File: src/rtl/riscv_pkg.sv
// riscv_pkg: shared types for the memory port arbiter
package riscv_pkg;
  typedef enum logic [1:0] {ARB_IDLE, ARB_ISSUE, ARB_WAIT, ARB_DONE} arb_state_t;
  typedef enum logic {GNT_I, GNT_D} arb_gnt_t;
endpackage

File: src/rtl/rr_pick2.sv
// rr_pick2: two-way round-robin picker, the requester that was not granted last wins a tie
module rr_pick2
  import riscv_pkg::*;
(
  input  logic     req_i,
  input  logic     req_d,
  input  arb_gnt_t last,
  output arb_gnt_t gnt,
  output logic     valid
);
  // winner selection
  always_comb begin
    valid = req_i | req_d;
    gnt = (req_i & req_d) ? (last == GNT_I ? GNT_D : GNT_I) : (req_i ? GNT_I : GNT_D);
  end
endmodule

File: src/rtl/mem_port_arbiter.sv
// mem_port_arbiter: shares one memory port between fetch and load/store, one transaction in flight
module mem_port_arbiter
  import riscv_pkg::*;
#(
  parameter int ADDR_W  = 32,
  parameter int DATA_W  = 32,
  parameter int TIMEOUT = 64
) (
  input  logic                clk,
  input  logic                reset,
  input  logic                i_req,
  input  logic [ADDR_W-1:0]   i_addr,
  output logic [DATA_W-1:0]   i_rdata,
  output logic                i_ack,
  input  logic                d_req,
  input  logic [ADDR_W-1:0]   d_addr,
  input  logic [DATA_W/8-1:0] d_we,
  input  logic [DATA_W-1:0]   d_wdata,
  output logic [DATA_W-1:0]   d_rdata,
  output logic                d_ack,
  output logic                err,
  output logic                m_req,
  output logic [ADDR_W-1:0]   m_addr,
  output logic [DATA_W/8-1:0] m_we,
  output logic [DATA_W-1:0]   m_wdata,
  input  logic                m_ready,
  input  logic                m_rvalid,
  input  logic [DATA_W-1:0]   m_rdata,
  output logic                busy
);
  localparam int BE_W = DATA_W / 8;
  localparam int CW = (TIMEOUT > 2) ? $clog2(TIMEOUT) : 1;
  arb_state_t state_q, state_d;
  arb_gnt_t gnt_q, gnt_d, pick;
  logic pick_v, grant, finish, timeout_hit;
  logic [CW-1:0] cnt_q, cnt_d;
  logic m_req_q, m_req_d, i_ack_q, i_ack_d, d_ack_q, d_ack_d, err_q, err_d, busy_q, busy_d;
  logic [ADDR_W-1:0] m_addr_q, m_addr_d;
  logic [BE_W-1:0] m_we_q, m_we_d;
  logic [DATA_W-1:0] m_wdata_q, m_wdata_d, i_rdata_q, i_rdata_d, d_rdata_q, d_rdata_d, resp;

  rr_pick2 u_pick (
    .req_i (i_req),
    .req_d (d_req),
    .last  (gnt_q),
    .gnt   (pick),
    .valid (pick_v)
  );

  assign grant = state_q == ARB_IDLE && pick_v;
  assign timeout_hit = TIMEOUT != 0 && cnt_q == CW'(TIMEOUT - 1) && !m_rvalid;
  assign finish = state_d == ARB_DONE;
  assign resp = m_rvalid ? m_rdata : '0;

  // state register
  always_ff @(posedge clk or posedge reset) begin
    if (reset) state_q <= ARB_IDLE;
    else state_q <= state_d;
  end

  // next state: completion is either a response or an expired WAIT counter
  always_comb begin
    state_d = state_q;
    unique case (state_q)
      ARB_IDLE:  state_d = pick_v ? ARB_ISSUE : ARB_IDLE;
      ARB_ISSUE: state_d = !m_ready ? ARB_ISSUE : (m_rvalid ? ARB_DONE : ARB_WAIT);
      ARB_WAIT:  state_d = (m_rvalid || timeout_hit) ? ARB_DONE : ARB_WAIT;
      default:   state_d = ARB_IDLE;
    endcase
  end

  // next values of the registered outputs; the winner register doubles as last grant
  always_comb begin
    gnt_d = grant ? pick : gnt_q;
    m_addr_d = grant ? (pick == GNT_I ? i_addr : d_addr) : m_addr_q;
    m_we_d = grant ? (pick == GNT_I ? '0 : d_we) : m_we_q;
    m_wdata_d = grant ? (pick == GNT_I ? '0 : d_wdata) : m_wdata_q;
    m_req_d = state_d == ARB_ISSUE;
    busy_d = state_d != ARB_IDLE;
    cnt_d = state_q == ARB_WAIT ? cnt_q + 1'b1 : '0;
    i_ack_d = finish && gnt_q == GNT_I;
    d_ack_d = finish && gnt_q == GNT_D;
    err_d = finish && !m_rvalid;
    i_rdata_d = i_ack_d ? resp : '0;
    d_rdata_d = d_ack_d ? resp : '0;
  end

  // output, capture and counter registers
  always_ff @(posedge clk or posedge reset) begin
    if (reset) begin
      gnt_q <= GNT_D;
      cnt_q <= '0;
      m_req_q <= 1'b0;
      m_addr_q <= '0;
      m_we_q <= '0;
      m_wdata_q <= '0;
      i_ack_q <= 1'b0;
      d_ack_q <= 1'b0;
      err_q <= 1'b0;
      i_rdata_q <= '0;
      d_rdata_q <= '0;
      busy_q <= 1'b0;
    end else begin
      gnt_q <= gnt_d;
      cnt_q <= cnt_d;
      m_req_q <= m_req_d;
      m_addr_q <= m_addr_d;
      m_we_q <= m_we_d;
      m_wdata_q <= m_wdata_d;
      i_ack_q <= i_ack_d;
      d_ack_q <= d_ack_d;
      err_q <= err_d;
      i_rdata_q <= i_rdata_d;
      d_rdata_q <= d_rdata_d;
      busy_q <= busy_d;
    end
  end

  assign m_req = m_req_q;
  assign m_addr = m_addr_q;
  assign m_we = m_we_q;
  assign m_wdata = m_wdata_q;
  assign i_ack = i_ack_q;
  assign d_ack = d_ack_q;
  assign err = err_q;
  assign i_rdata = i_rdata_q;
  assign d_rdata = d_rdata_q;
  assign busy = busy_q;
endmodule
File: config.mk
export PLATFORM = asap7
export DESIGN_NAME = mem_port_arbiter
export DESIGN_NICKNAME = d
export VERILOG_FILES = /design/src/rtl/riscv_pkg.sv /design/src/rtl/rr_pick2.sv /design/src/rtl/mem_port_arbiter.sv
export SDC_FILE = /design/constraint.sdc
export NUM_CORES = 1
export LEC_CHECK = 0
export ABC_AREA = 1
export BUFFER_PORTS_ARGS = -buffer_cell BUFx2_ASAP7_75t_R
export CORE_MARGIN = 1.2
export CORE_UTILIZATION = 45
export CORNER = TC
export CTS_BUF_LIST = BUFx8_ASAP7_75t_R
export CTS_CLUSTER_DIAMETER = 15
export DETAILED_ROUTE_END_ITERATION = 8
export PLACE_DENSITY_LB_ADDON = 0.2
export SYNTH_ARGS = -nofsm -noshare
export SYNTH_HDL_FRONTEND = slang
export SYNTH_HIERARCHICAL = 1
export SYNTH_MINIMUM_KEEP_SIZE = 0
export SYNTH_SLANG_ARGS = --single-unit
File: constraint.sdc
# times in ps, capacitances in fF
create_clock -name clk -period 885 [get_ports clk]
set_input_delay 177 -clock clk [delete_from_list [all_inputs] [get_ports clk]]
set_output_delay 177 -clock clk [all_outputs]
set_load 2 [all_outputs]
## Word-level counts from Yosys, hierarchy flattened

Cells that the tools add are included.
W data, S select, Z words.

| storage, ports and cells | value |
|---|---|
| register bits | 146 |
| bits in latches | 0 |
| memory bits (writable) | 0 |
| memory bits (read-only) | 0 |
| output and inout port bits | 137 |
| word-level logic and storage cells | 46 |
| memories kept | 0 |

| cells by class | value |
|---|---|
| add/subtract/negate cells | 1 |
| multiply operators | 0 |
| div/mod/pow operators | 0 |
| order comparisons | 0 |
| equality and inequality tests | 5 |
| shift-type cells | 0 |
| muxes and demuxes | 15 |
| bitwise gates (word level) | 3 |
| reduce and logical (&&, ||, !) cells | 9 |

Operators by type and width:

| operator | number |
|---|---|
| $mux W32 | 5 |
| $add A6 B1 Y6 const B | 1 |
| $eq A6 B6 Y1 const B | 1 |
| $mux W1 | 6 |
| $mux W6 | 1 |
| $pmux W2 S3 | 1 |
| $logic_and A1 B1 Y1 | 5 |
| $eq A2 B1 Y1 const B | 2 |
| $eq A2 B2 Y1 const B | 2 |
| $mux W4 | 1 |
| $logic_not A2 Y1 | 1 |
| $mux W2 | 1 |
| $reduce_bool A2 Y1 | 1 |
| $and A1 B1 Y1 | 1 |
| $logic_not A1 Y1 | 1 |
| $logic_or A1 B1 Y1 | 1 |
| $not A1 Y1 | 1 |
| $or A1 B1 Y1 | 1 |

## Longest topological paths before layout

Gate-level depths: netlist (run 1).

| depth | value |
|---|---|
| depth after elaboration | 8 |
| mapped depth | 9 |

## By module

The synthesis (run 1) kept the hierarchy.

By module, submodules not included:

| module | times used | cells an instance | area an instance (µm²) | sequential area each (µm²) |
|---|---|---|---|---|
| mem_port_arbiter | 1 | 629 | 101.331 | 55.346 |
| rr_pick2 | 1 | 3 | 0.262 | 0.000 |

## Worst setup path after synthesis (run 1)

OpenSTA, ideal clock, no wires.

| timing path | value |
|---|---|
| path kind | in2reg |
| start | input i_req |
| end | register d_rdata_q[10], in the netlist d_rdata[10] |
| setup time | 28.4 ps |
| arrival | 366.7 ps |
| required time | 856.6 ps |
| slack | 489.9 ps |
| stages on the path | 9 |
| cell sequence | OR2x2 INVx1 OR3x1 BUFx3 NAND2x1 OAI21x1 BUFx6f BUFx12f NOR3x2 |

| between the ends | value |
|---|---|
| longest elaborated chain between the ends | 6 |

Ends and longest elaborated chain:

| element | line | source |
|---|---|---|
| start, declared | mem_port_arbiter.sv:11 | `input logic i_req,` |
| $or A1 B1 Y1 | rr_pick2.sv:13 | `valid = req_i \| req_d;` |
| $mux W1 | mem_port_arbiter.sv:65 | `ARB_IDLE: state_d = pick_v ? ARB_ISSUE : ARB_IDLE;` |
| $pmux W2 S3 | mem_port_arbiter.sv:64 | `unique case (state_q)` |
| $eq A2 B2 Y1 | mem_port_arbiter.sv:52 | `assign finish = state_d == ARB_DONE;` |
| $logic_and A1 B1 Y1 | mem_port_arbiter.sv:82 | `d_ack_d = finish && gnt_q == GNT_D;` |
| $mux W32 | mem_port_arbiter.sv:85 | `d_rdata_d = d_ack_d ? resp : '0;` |
| named net d_rdata_d[10] | mem_port_arbiter.sv:40 | `logic [DATA_W-1:0] m_wdata_q, m_wdata_d, i_rdata_q, i_rdata_d, d_rdata_q, d_rdata_d, resp;` |
| end signal, assigned | mem_port_arbiter.sv:114 | `d_rdata_q <= d_rdata_d;` |
| end, declared | mem_port_arbiter.sv:40 |  |

The timed path passes the listed nets, and every way through them passes these cells.
A chain may end at the register's enable or synchronous reset.

## Worst setup path after layout (run 1)

| timing path | value |
|---|---|
| start | input m_rvalid |
| end | register i_rdata_q[25], in the netlist i_rdata[25] |

| between the ends | value |
|---|---|
| longest elaborated chain between the ends | 8 |
| elaborated cells on any way between the ends | 11 |

Ends and longest elaborated chain:

| element | line | source |
|---|---|---|
| start, declared | mem_port_arbiter.sv:27 | `input logic m_rvalid,` |
| $logic_not A1 Y1 | mem_port_arbiter.sv:51 | `assign timeout_hit = TIMEOUT != 0 && cnt_q == CW'(TIMEOUT - 1) && !m_rvalid;` |
| $logic_and A1 B1 Y1 | mem_port_arbiter.sv:51 |  |
| $logic_or A1 B1 Y1 | mem_port_arbiter.sv:67 | `ARB_WAIT: state_d = (m_rvalid \|\| timeout_hit) ? ARB_DONE : ARB_WAIT;` |
| $mux W1 | mem_port_arbiter.sv:67 |  |
| $pmux W2 S3 | mem_port_arbiter.sv:64 |  |
| $eq A2 B2 Y1 | mem_port_arbiter.sv:52 |  |
| $logic_and A1 B1 Y1 | mem_port_arbiter.sv:81 | `i_ack_d = finish && gnt_q == GNT_I;` |
| $mux W32 * | mem_port_arbiter.sv:84 | `i_rdata_d = i_ack_d ? resp : '0;` |
| named net i_rdata_d[25] | mem_port_arbiter.sv:40 |  |
| end signal, assigned | mem_port_arbiter.sv:113 | `i_rdata_q <= i_rdata_d;` |
| end, declared | mem_port_arbiter.sv:40 |  |

Mark *: on every way through the listed nets, which the timed path passes. The rest lies on a longest branch.

==> results_dict.tcl, run 1 <==
set metrics [dict create \
    p_per_area_nw_per_um2 5724 \
    crit_arrival_ps 551 \
    p_comb_share_pct 47.1 \
    min_from "cnt_q[3]$_DFF_PP0_" \
    place_area_um2 128.4 \
    rsz0062_at_grt "false" \
    dr_wl_m4_um 237 \
    drive_gt1_share_pct 39.54 \
    crit_type "in2reg" \
    grt_pass1_wl_mm 3.486 \
    numCtsBuffers 17 \
    ys_top_cells_by_area "DFFASRHQNx1 54%, NOR3x2 7.7%, INVx1 6.5%" \
    ir_worst_vdd_mv 2.457 \
    clk_path_buf_depth 2 \
    cts_resized 0 \
    synth_cell_types 23 \
    cp_cell_sequence "BUFx2, INVx1, AO21x1, NAND2x1, OAI21x1, BUFx10, BUFx24, NOR3x1" \
    syn-mean-instance-area_um2 0.1607 \
    fin_area_um2 134.3 \
    first_pass_iters 4 \
    die-area_um2 303.6 \
    holdWs_ps 59.57 \
    min_to "cnt_q[3]$_DFF_PP0_" \
    grt.total_usage_pct 9.115 \
    cpMaxStageDelayCell "BUFx2" \
    cp_slowest_stage_delay_ps 89 \
    power.internal_w 0.0004458 \
    fp.dieW_um 17.43 \
    drc 0 \
    drtIter0Drc 137 \
    switching_power_w 0.0003228 \
    routedLengthm2_um 755 \
    skew_ps 5.384 \
    setup_viol 0 \
    min_period_ps 513.5 \
    diodes 0 \
    ys_seq_elements 146 \
    period_share_pct 58.02 \
    crit_fanout 46 \
    vias 6824 \
    ff2ff_path_depth 7 \
    postCtsSetupBuffers 0 \
    gp_congestion 0.5578 \
    clk_pin_slew_worst_paths_ps 16 \
    cap_violations 0 \
    synthToLayoutAreaGrowth_pct 32.19 \
    crit_family "buffers and inverters" \
    initial_core_util_pct 45.74 \
    endpoint_kind "register" \
    core_area_um2 222.1 \
    postCtsHoldBufs 0 \
    cts_tree "built" \
    wl_per_cell_um 1.919 \
    cts_max_level 4 \
    slew_violations 0 \
    die_h_um 17.43 \
    nets 1177 \
    hold_depth 1 \
    grt_max_degree 80 \
    required_ps 922 \
    reg2reg_setup_slack_ps 384 \
    drt-total-wl_mm 2.230 \
    sw_frac_of_total_pct 41.99 \
    ys.warnings.count 33 \
    clkLatencyLatePin_ps 64 \
    worstReg2RegStart "gnt_q$_DFFE_PP1P_" \
    p_clk_share_pct 21.3 \
    final_cells 1162 \
    ios 275 \
    worst_pin_slew_ps 232.0 \
    path_buf_inv 4 \
    r2r_end "m_wdata[9]$_DFFE_PP0P_" \
    dp_hpwl_mm 1.650 \
    synth_top_area_share_pct 54.48 \
    cts_root_buffer "BUFx8" \
    tns_ps 0 \
    drtAntennaViolNets 0 \
    status "finished clean" \
    grt-ovfl-total 0 \
    p_leak_nw 82.38 \
    power.share.sequential_pct 31.5 \
    startpoint_type "input port" \
    syn_inst 632 \
    dr_wl_m3_mm 1.046 \
    yosysSeqAreaShare_pct 54.48 \
    netlist_area_um2 101.6 \
    num-fill-cells 1200 \
    synth_largest_area_cell "DFFASRHQNx1" \
    dpl.cell_count 1129 \
    clock_sinks 146 \
    max_slew_margin_pct 27.51 \
    fmax_mhz 1948 \
    via_per_inst 5.873 \
    port_buffers 274 \
    grt_pass1_vias 6868 \
    hp-class "reg2reg" \
    finalHoldViolCount 0 \
    num_rows 55 \
]
==> cell usage after synthesis <==
master	instances
BUFx12f	3
DFFASRHQNx1	146
NOR2x1	6
NOR2x2	3
OAI21x1	3
BUFx3	4
AO22x1	36
OR2x2	3
TIEHIx1	1
BUFx6f	1
INVx2	2
NAND3x1	1
AND3x1	4
AND2x2	65
BUFx2	30
INVx1	150
OA21x2	1
NOR3x2	27
AO21x1	68
NOR3x1	37
AOI21x1	4
OR3x1	1
NAND2x1	36
==> placed cells by master (no fill, tap or decap) <==
cell and n:
TIEHIx1 146, NOR3x2 27, OR3x1 1, NOR2x2 3, NAND3x1 1, INVx2 4, CKINVDCx6p67 1, NOR2x1 6
OAI21x1 3, INVx6 2, INVx1 148, BUFx10 1, CKINVDCx5p33 3, AO22x1 36, INVx4 5, BUFx6f 1
DFFASRHQNx1 146, BUFx3 4, INVx8 1, AOI21x1 4, INVx5 2, NAND2x1 36, BUFx8 18, AO21x1 68
OA21x2 1, AND2x2 65, NOR3x1 37, OR2x2 3, BUFx2 274, BUFx24 1, AND3x1 4
==> state kept, by name, indices dropped and copies added, names as in the netlist <==
register,count
m_we,4
d_rdata,32
i_ack,1
i_rdata,32
cnt_q,6
state_q,2
busy,1
d_ack,1
gnt_q,1
m_addr,32
err,1
m_wdata,32
m_req,1
==> worst max path at each step <==
stage / start / endpoint / slack (ps) / depth (start not counted)
2_1_floorplan: reset / gnt_q$_DFFE_PP1P_ / 153 / 1
3_3_place_gp: d_req / m_wdata[11]$_DFFE_PP0P_ / 347 / 7
3_5_place_dp: d_req / m_wdata[18]$_DFFE_PP0P_ / 344 / 7
4_1_cts: gnt_q$_DFFE_PP1P_ / m_wdata[22]$_DFFE_PP0P_ / 386 / 7
5_1_grt: gnt_q$_DFFE_PP1P_ / m_wdata[14]$_DFFE_PP0P_ / 358 / 7
6_report: m_rvalid / i_rdata[25]$_DFF_PP0_ / 372 / 8
==> power groups by stage <==
stage	registers (W)	logic [W]	clock network (W)
2_1_floorplan	0.000245	0.000283	0
3_5_place_dp	0.000246	0.000361	0
4_1_cts	0.000243	0.000361	0.000166
5_1_grt	0.000245	0.000383	0.000173
3_3_place_gp	0.000246	0.000359	0
6_report	0.000242	0.000362	0.000164
==> layer usage <==
| layer | vias to the layer above | share of wire [%] | GRT usage (%) |
|---|---|---|---|
| M7 | - | 0 | 0 |
| M5 | 0 | 8.6 | 5.010 |
| M1 | 2580 | - | - |
| M3 | 418 | 47 | 17.29 |
| M6 | 0 | 0 | 0 |
| M4 | 193 | 11 | 4.446 |
| M2 | 3633 | 34 | 18.51 |
==> worst reg2reg max path: cells and delay by family (launching register included) <==
kind,cells,stage delay [ps]
AO/OA/AOI/OAI,2,146
flip-flops,1,59
AND/OR/NAND/NOR,1,105
buffers and inverters,4,172
==> final cells by class <==
type	count	area (um^2)	share of cell area [%]
Sequential cell	146	55.35	41.21
Multi-Input combinational cell	295	36.06	26.85
Timing Repair Buffer	281	21.11	15.72
Inverter	152	6.736	5.016
Tie cell	146	6.386	4.755
Tap cell	110	3.208	2.388
Clock buffer	18	3.149	2.345
Clock inverter	14	2.304	1.715
==> logic make-up after synthesis <==
kind of cell / share of synthesized area (%)
buffers and inverters: 9.989
flip-flops: 54.48
AND/OR/NAND/NOR: 24.08
other: 0.04305
AO/OA/AOI/OAI: 11.41
==> metrics by stage <==
stage	power, W	setup WS (ps)	util [%]
after floorplan	0.0005272	152.7	-
after global placement	0.0006049	347.1	57.81
after detailed placement	0.0006070	343.8	57.81
after CTS	0.0007700	386.1	60.26
after global routing	0.0008006	358.1	60.46
final	0.0007688	371.5	60.46
Power figures use the tool's default switching activity.
==> inputs of run 2 (changes only) <==
==> constraint.sdc (replaced) <==
# times in ps, capacitances in fF
create_clock -name clk -period 460 [get_ports clk]
set_input_delay 92 -clock clk [delete_from_list [all_inputs] [get_ports clk]]
set_output_delay 92 -clock clk [all_outputs]
set_load 2 [all_outputs]
==> run 2 against run 1 <==
Effect of this change:
- clock skew decreased by 0.083 ps
- first-iteration DRC count decreased by 8.8%
- highest routed layer unchanged
- via count up 0.81%
- largest cell class unchanged
==> results_dict.tcl, run 2 (synthesis gave the netlist of run 1 again) <==
set metrics [dict create \
    status "finished clean" \
    required_ps 499 \
    gp_congestion 0.5483 \
    register_area_um2 55.35 \
    tns_ps 0 \
    vias 6879 \
    crit_arrival_ps 352 \
    fp.dieW_um 17.43 \
    num-fill-cells 1219 \
    postCtsSetupBuffers 0 \
    dr_wl_m4_um 216 \
    dp_slack_ps 113.0 \
    grt.total_usage_pct 8.988 \
    cap_violations 0 \
    worst_slack_ps 147.2 \
    setup_viol 0 \
    p_leak_nw 82.25 \
    first_pass_iters 3 \
    layout_commonest_cell "BUFx2" \
    clk_pin_slew_worst_paths_ps 20 \
    p_per_area_nw_per_um2 10930 \
    reg2reg_setup_slack_ps 147 \
    cts_tree "built" \
    die_h_um 17.43 \
    diodes 0 \
    cts_max_level 4 \
    numCtsBuffers 17 \
    grt-ovfl-total 0 \
    crit_fanout 51 \
    period_share_pct 68.00 \
    max_slew_margin_pct 38.78 \
    ios 275 \
    cts_resized 0 \
    rsz0062_at_grt "false" \
    finalHoldViolCount 0 \
    holdWs_ps 45.21 \
    skew_ps 5.301 \
    via_per_inst 5.885 \
    ir_worst_vdd_mv 5.640 \
    hp-class "in2reg" \
    clkLatencyLatePin_ps 64 \
    clk_path_buf_depth 2 \
    wl_per_cell_um 1.902 \
    cts_root_buffer "BUFx8" \
    final_cell_mix "274 x BUFx2, 149 x INVx1, 146 x DFFASRHQNx1, 146 x TIEHIx1, 68 x AO21x1" \
    drtAntennaViolNets 0 \
    worst_pin_slew_ps 195.9 \
    core_area_um2 222.1 \
    endpoint_kind "register" \
    top_layer "M5" \
    grt_max_degree 70 \
    ff2ff_path_depth 6 \
    nets 1184 \
    synthToLayoutAreaGrowth_pct 32.06 \
    drt-total-wl_mm 2.223 \
    num_rows 55 \
    clock_sinks 146 \
    dp_hpwl_mm 1.663 \
    grt_pass1_wl_mm 3.458 \
    drive_gt1_share_pct 39.85 \
    grt_pass1_vias 6704 \
    min_period_ps 312.8 \
    multiInputGateArea_um2 36.06 \
    drtIter0Drc 125 \
    fmax_mhz 3197 \
    port_buffers 274 \
    routedLengthm2_um 759 \
    dr_wl_m3_mm 1.077 \
    crit_type "reg2reg" \
    hold_depth 2 \
    die-area_um2 303.6 \
    startpoint_type "register" \
    drc 0 \
    postCtsHoldBufs 0 \
    slew_violations 0 \
    initial_core_util_pct 45.74 \
]
run 2: cell count changes in the layout (fill, tap and decap cells not counted):
cell / before / now
INVx3: 0 / 1
BUFx6f: 1 / 2
BUFx8: 18 / 19
INVx8: 1 / 0
CKINVDCx5p33: 3 / 1
INVx5: 2 / 3
BUFx3: 4 / 11
INVx1: 148 / 149
BUFx24: 1 / 0
INVx2: 4 / 3
run 2: where the power goes:
part	switching, W	leakage [nW]	internal, W
Clock	0.000157	6.06	0.000155
Combinational	0.000422	53.7	0.000265
Sequential	0.0000332	22.5	0.000435
Total	0.000612	82.3	0.000855
run 2: metal layers:
metal / up-vias / GRT usage [%]
M4: 190 / 3.750
M6: 0 / 0
M1: 2594 / -
M7: - / 0
M5: 0 / 4.542
M2: 3646 / 18.42
M3: 449 / 17.68
run 2: metrics by stage:
step                      instance area, um^2  util (%)  power (W)  instances
after floorplan                         108.0         -   0.001014        777
final                                   134.2     60.40   0.001467       1169
after detailed placement                129.2     58.15   0.001169       1137
after global routing                    134.2     60.40   0.001527       1169
after global placement                  129.2     58.15   0.001165       1137
after CTS                               134.2     60.40   0.001479       1169
run 2: path summary, 6_finish.rpt:
path,from,endpoint
setup / recovery,state_q[1]$_DFF_PP0_,i_rdata[31]$_DFF_PP0_
hold / removal,d_we[0],m_we[0]$_DFFE_PP0P_
hold reg to reg,cnt_q[3]$_DFF_PP0_,cnt_q[3]$_DFF_PP0_
max in group asynchronous,reset,m_addr[21]$_DFFE_PP0P_
setup reg to reg,state_q[1]$_DFF_PP0_,i_rdata[31]$_DFF_PP0_
min in group asynchronous,reset,m_wdata[8]$_DFFE_PP0P_
run 2: worst max-delay path, cell delays in order (launching register included):
cell and delay [ps]:
DFFASRHQNx1 70, INVx1 17, OR3x1 45, NAND2x1 30, OAI21x1 18, BUFx10 47, NOR3x1 24
run 2: area by class of cell:
type,count,share of cell area [%]
sequential,146,41.25
multi-input combinational,295,26.87
timing repair buffer,288,15.97
inverter,152,5.021
tie,146,4.760
clock buffer,19,2.478
tap,110,2.391
clock inverter,13,1.250
==> inputs of run 3 (changes only) <==
==> constraint.sdc (replaced) <==
# times in ps, capacitances in fF
create_clock -name clk -period 290 [get_ports clk]
set_input_delay 58 -clock clk [delete_from_list [all_inputs] [get_ports clk]]
set_output_delay 58 -clock clk [all_outputs]
set_load 2 [all_outputs]
==> run 3 against run 2 <==
Effect of this change:
- register-to-register slack worse by 140 ps
- clock power up 64%
- sequential share of layout area down 0.44 points
- total power up 62%
- sequential cell count unchanged
- final area up 1.1%
- clock skew down 0.81 ps
- sequential power up 59%
- global-route usage up 0.060 points
- critical path type unchanged
- critical endpoint is now m_addr[23]$_DFFE_PP0P_
==> results_dict.tcl, run 3 (synthesis gave the netlist of run 1 again) <==
set metrics [dict create \
    status "finished clean" \
    finalHoldViolCount 0 \
    cts_tree "built" \
    switching_power_w 0.0009908 \
    hold_depth 2 \
    initial_core_util_pct 45.74 \
    cts_max_level 4 \
    worst_slack_ps 11.15 \
    num-fill-cells 1238 \
    fmax_mhz 3586 \
    drt-total-wl_mm 2.205 \
    power_w 0.002381 \
    die-area_um2 303.6 \
    setup_viol 0 \
    p_comb_share_pct 47.3 \
    rsz0062_at_grt "false" \
    synthToLayoutAreaGrowth_pct 33.50 \
    ir_worst_vdd_mv 6.125 \
    skew_ps 4.494 \
    drive_gt1_share_pct 40.67 \
    dp_slack_ps 2.423 \
    sw_frac_of_total_pct 41.62 \
    reg2reg_setup_slack_ps 11 \
    p_clk_share_pct 21.5 \
    crit_fanout 49 \
    die_h_um 17.43 \
    hp-class "in2reg" \
    nets 1192 \
    wl_per_cell_um 1.873 \
    cts_root_buffer "BUFx8" \
    crit_type "reg2reg" \
    r2r_end "m_addr[23]$_DFFE_PP0P_" \
    cap_violations 0 \
    worst_pin_slew_ps 199.2 \
    postCtsSetupBuffers 0 \
    grt_pass1_vias 6763 \
    ff2ff_path_depth 6 \
    p_leak_nw 84.99 \
    grt_pass1_wl_mm 3.490 \
    startpoint_type "register" \
    layout_commonest_cell "BUFx2" \
    tns_ps 0 \
    power.share.sequential_pct 31.2 \
    required_ps 335 \
    clkLatencyLatePin_ps 63 \
    numCtsBuffers 17 \
    max_slew_margin_pct 37.74 \
    final_cell_mix "274 x BUFx2, 146 x INVx1, 146 x DFFASRHQNx1, 146 x TIEHIx1, 68 x AO21x1" \
    grt.total_usage_pct 9.048 \
    clk_path_buf_depth 2 \
    slew_violations 0 \
    min_period_ps 278.9 \
    dp_hpwl_mm 1.724 \
    clk_pin_slew_worst_paths_ps 19 \
    first_pass_iters 3 \
    crit_arrival_ps 324 \
    worstReg2RegStart "state_q[1]$_DFF_PP0_" \
    p_per_area_nw_per_um2 17550 \
    cp-startpoint "state_q[1]$_DFF_PP0_" \
    vias 6877 \
    clock_sinks 146 \
    core_area_um2 222.1 \
    num_rows 55 \
    min_to "m_wdata[15]$_DFFE_PP0P_" \
    via_per_inst 5.843 \
    period_share_pct 96.16 \
    min_from "d_wdata[15]" \
    postCtsHoldBufs 0 \
    drc 0 \
    ios 275 \
    gp_congestion 0.5452 \
    fp.dieW_um 17.43 \
    drtAntennaViolNets 0 \
    endpoint_kind "register" \
    port_buffers 274 \
    drtIter0Drc 112 \
    diodes 0 \
    grt-ovfl-total 0 \
    power.internal_w 0.001390 \
    grt_max_degree 50 \
]
==> run 3: area by class of cell <==
cell class                      count  area [um^2]  share of cell area (%)
Clock buffer                       19        3.324                   2.451
Clock inverter                     13        1.881                   1.387
Inverter                          152        6.765                   4.988
Multi-Input combinational cell    295        36.11                   26.63
Sequential cell                   146        55.35                   40.81
Tap cell                          110        3.208                   2.365
Tie cell                          146        6.386                   4.709
Timing Repair Buffer              296        22.60                   16.66
==> run 3: layer usage <==
metal	vias to the layer above	global-route usage, %	wire [um]
M1	2609	-	-
M2	3645	18.58	755
M3	442	17.41	1042
M4	181	4.291	225
M5	0	4.542	182
M6	0	0	0
M7	-	0	0
==> run 3: critical path, stage by stage, from the launching register on <==
cell and delay (ps):
DFFASRHQNx1 71, INVx1 19, OR3x1 23, BUFx3 43, BUFx6f 41, AND2x2 32
AO21x1 15
==> run 3: worst max-delay path by stage <==
| stage | cells after the start | endpoint | slack [ps] |
|---|---|---|---|
| after floorplan | 8 | m_wdata[0]$_DFFE_PP0P_ | 3 |
| after global placement | 8 | i_rdata[19]$_DFF_PP0_ | 5 |
| after detailed placement | 8 | m_addr[11]$_DFFE_PP0P_ | 2 |
| after CTS | 7 | i_rdata[20]$_DFF_PP0_ | 13 |
| after global routing | 7 | i_rdata[18]$_DFF_PP0_ | 2 |
| final | 6 | m_addr[23]$_DFFE_PP0P_ | 11 |
==> run 3: through the flow <==
stage	hold WS [ps]	area, um^2	instances	utilization (%)
2_1_floorplan	58.19	108.1	777	-
3_3_place_gp	60.28	130.4	1145	58.71
3_5_place_dp	60.59	130.4	1145	58.71
4_1_cts	9.657	135.6	1177	61.05
5_1_grt	7.280	135.6	1177	61.06
6_report	11.91	135.6	1177	61.06
==> run 3: what timing repair did <==
item / 4_1_cts / 5_1_grt
setup endpoints to repair: 0 / 6
hold endpoints to repair: 0 / 0
resized for setup: 0 / 1
==> run 3: power by group through the flow <==
stage	sequential [W]	combinational, W	clock, W
floorplan	0.000745	0.000866	0
global placement	0.000752	0.00113	0
detailed placement	0.000755	0.00114	0
CTS	0.000744	0.00114	0.000516
global route	0.000750	0.00119	0.000535
finish	0.000743	0.00113	0.000511
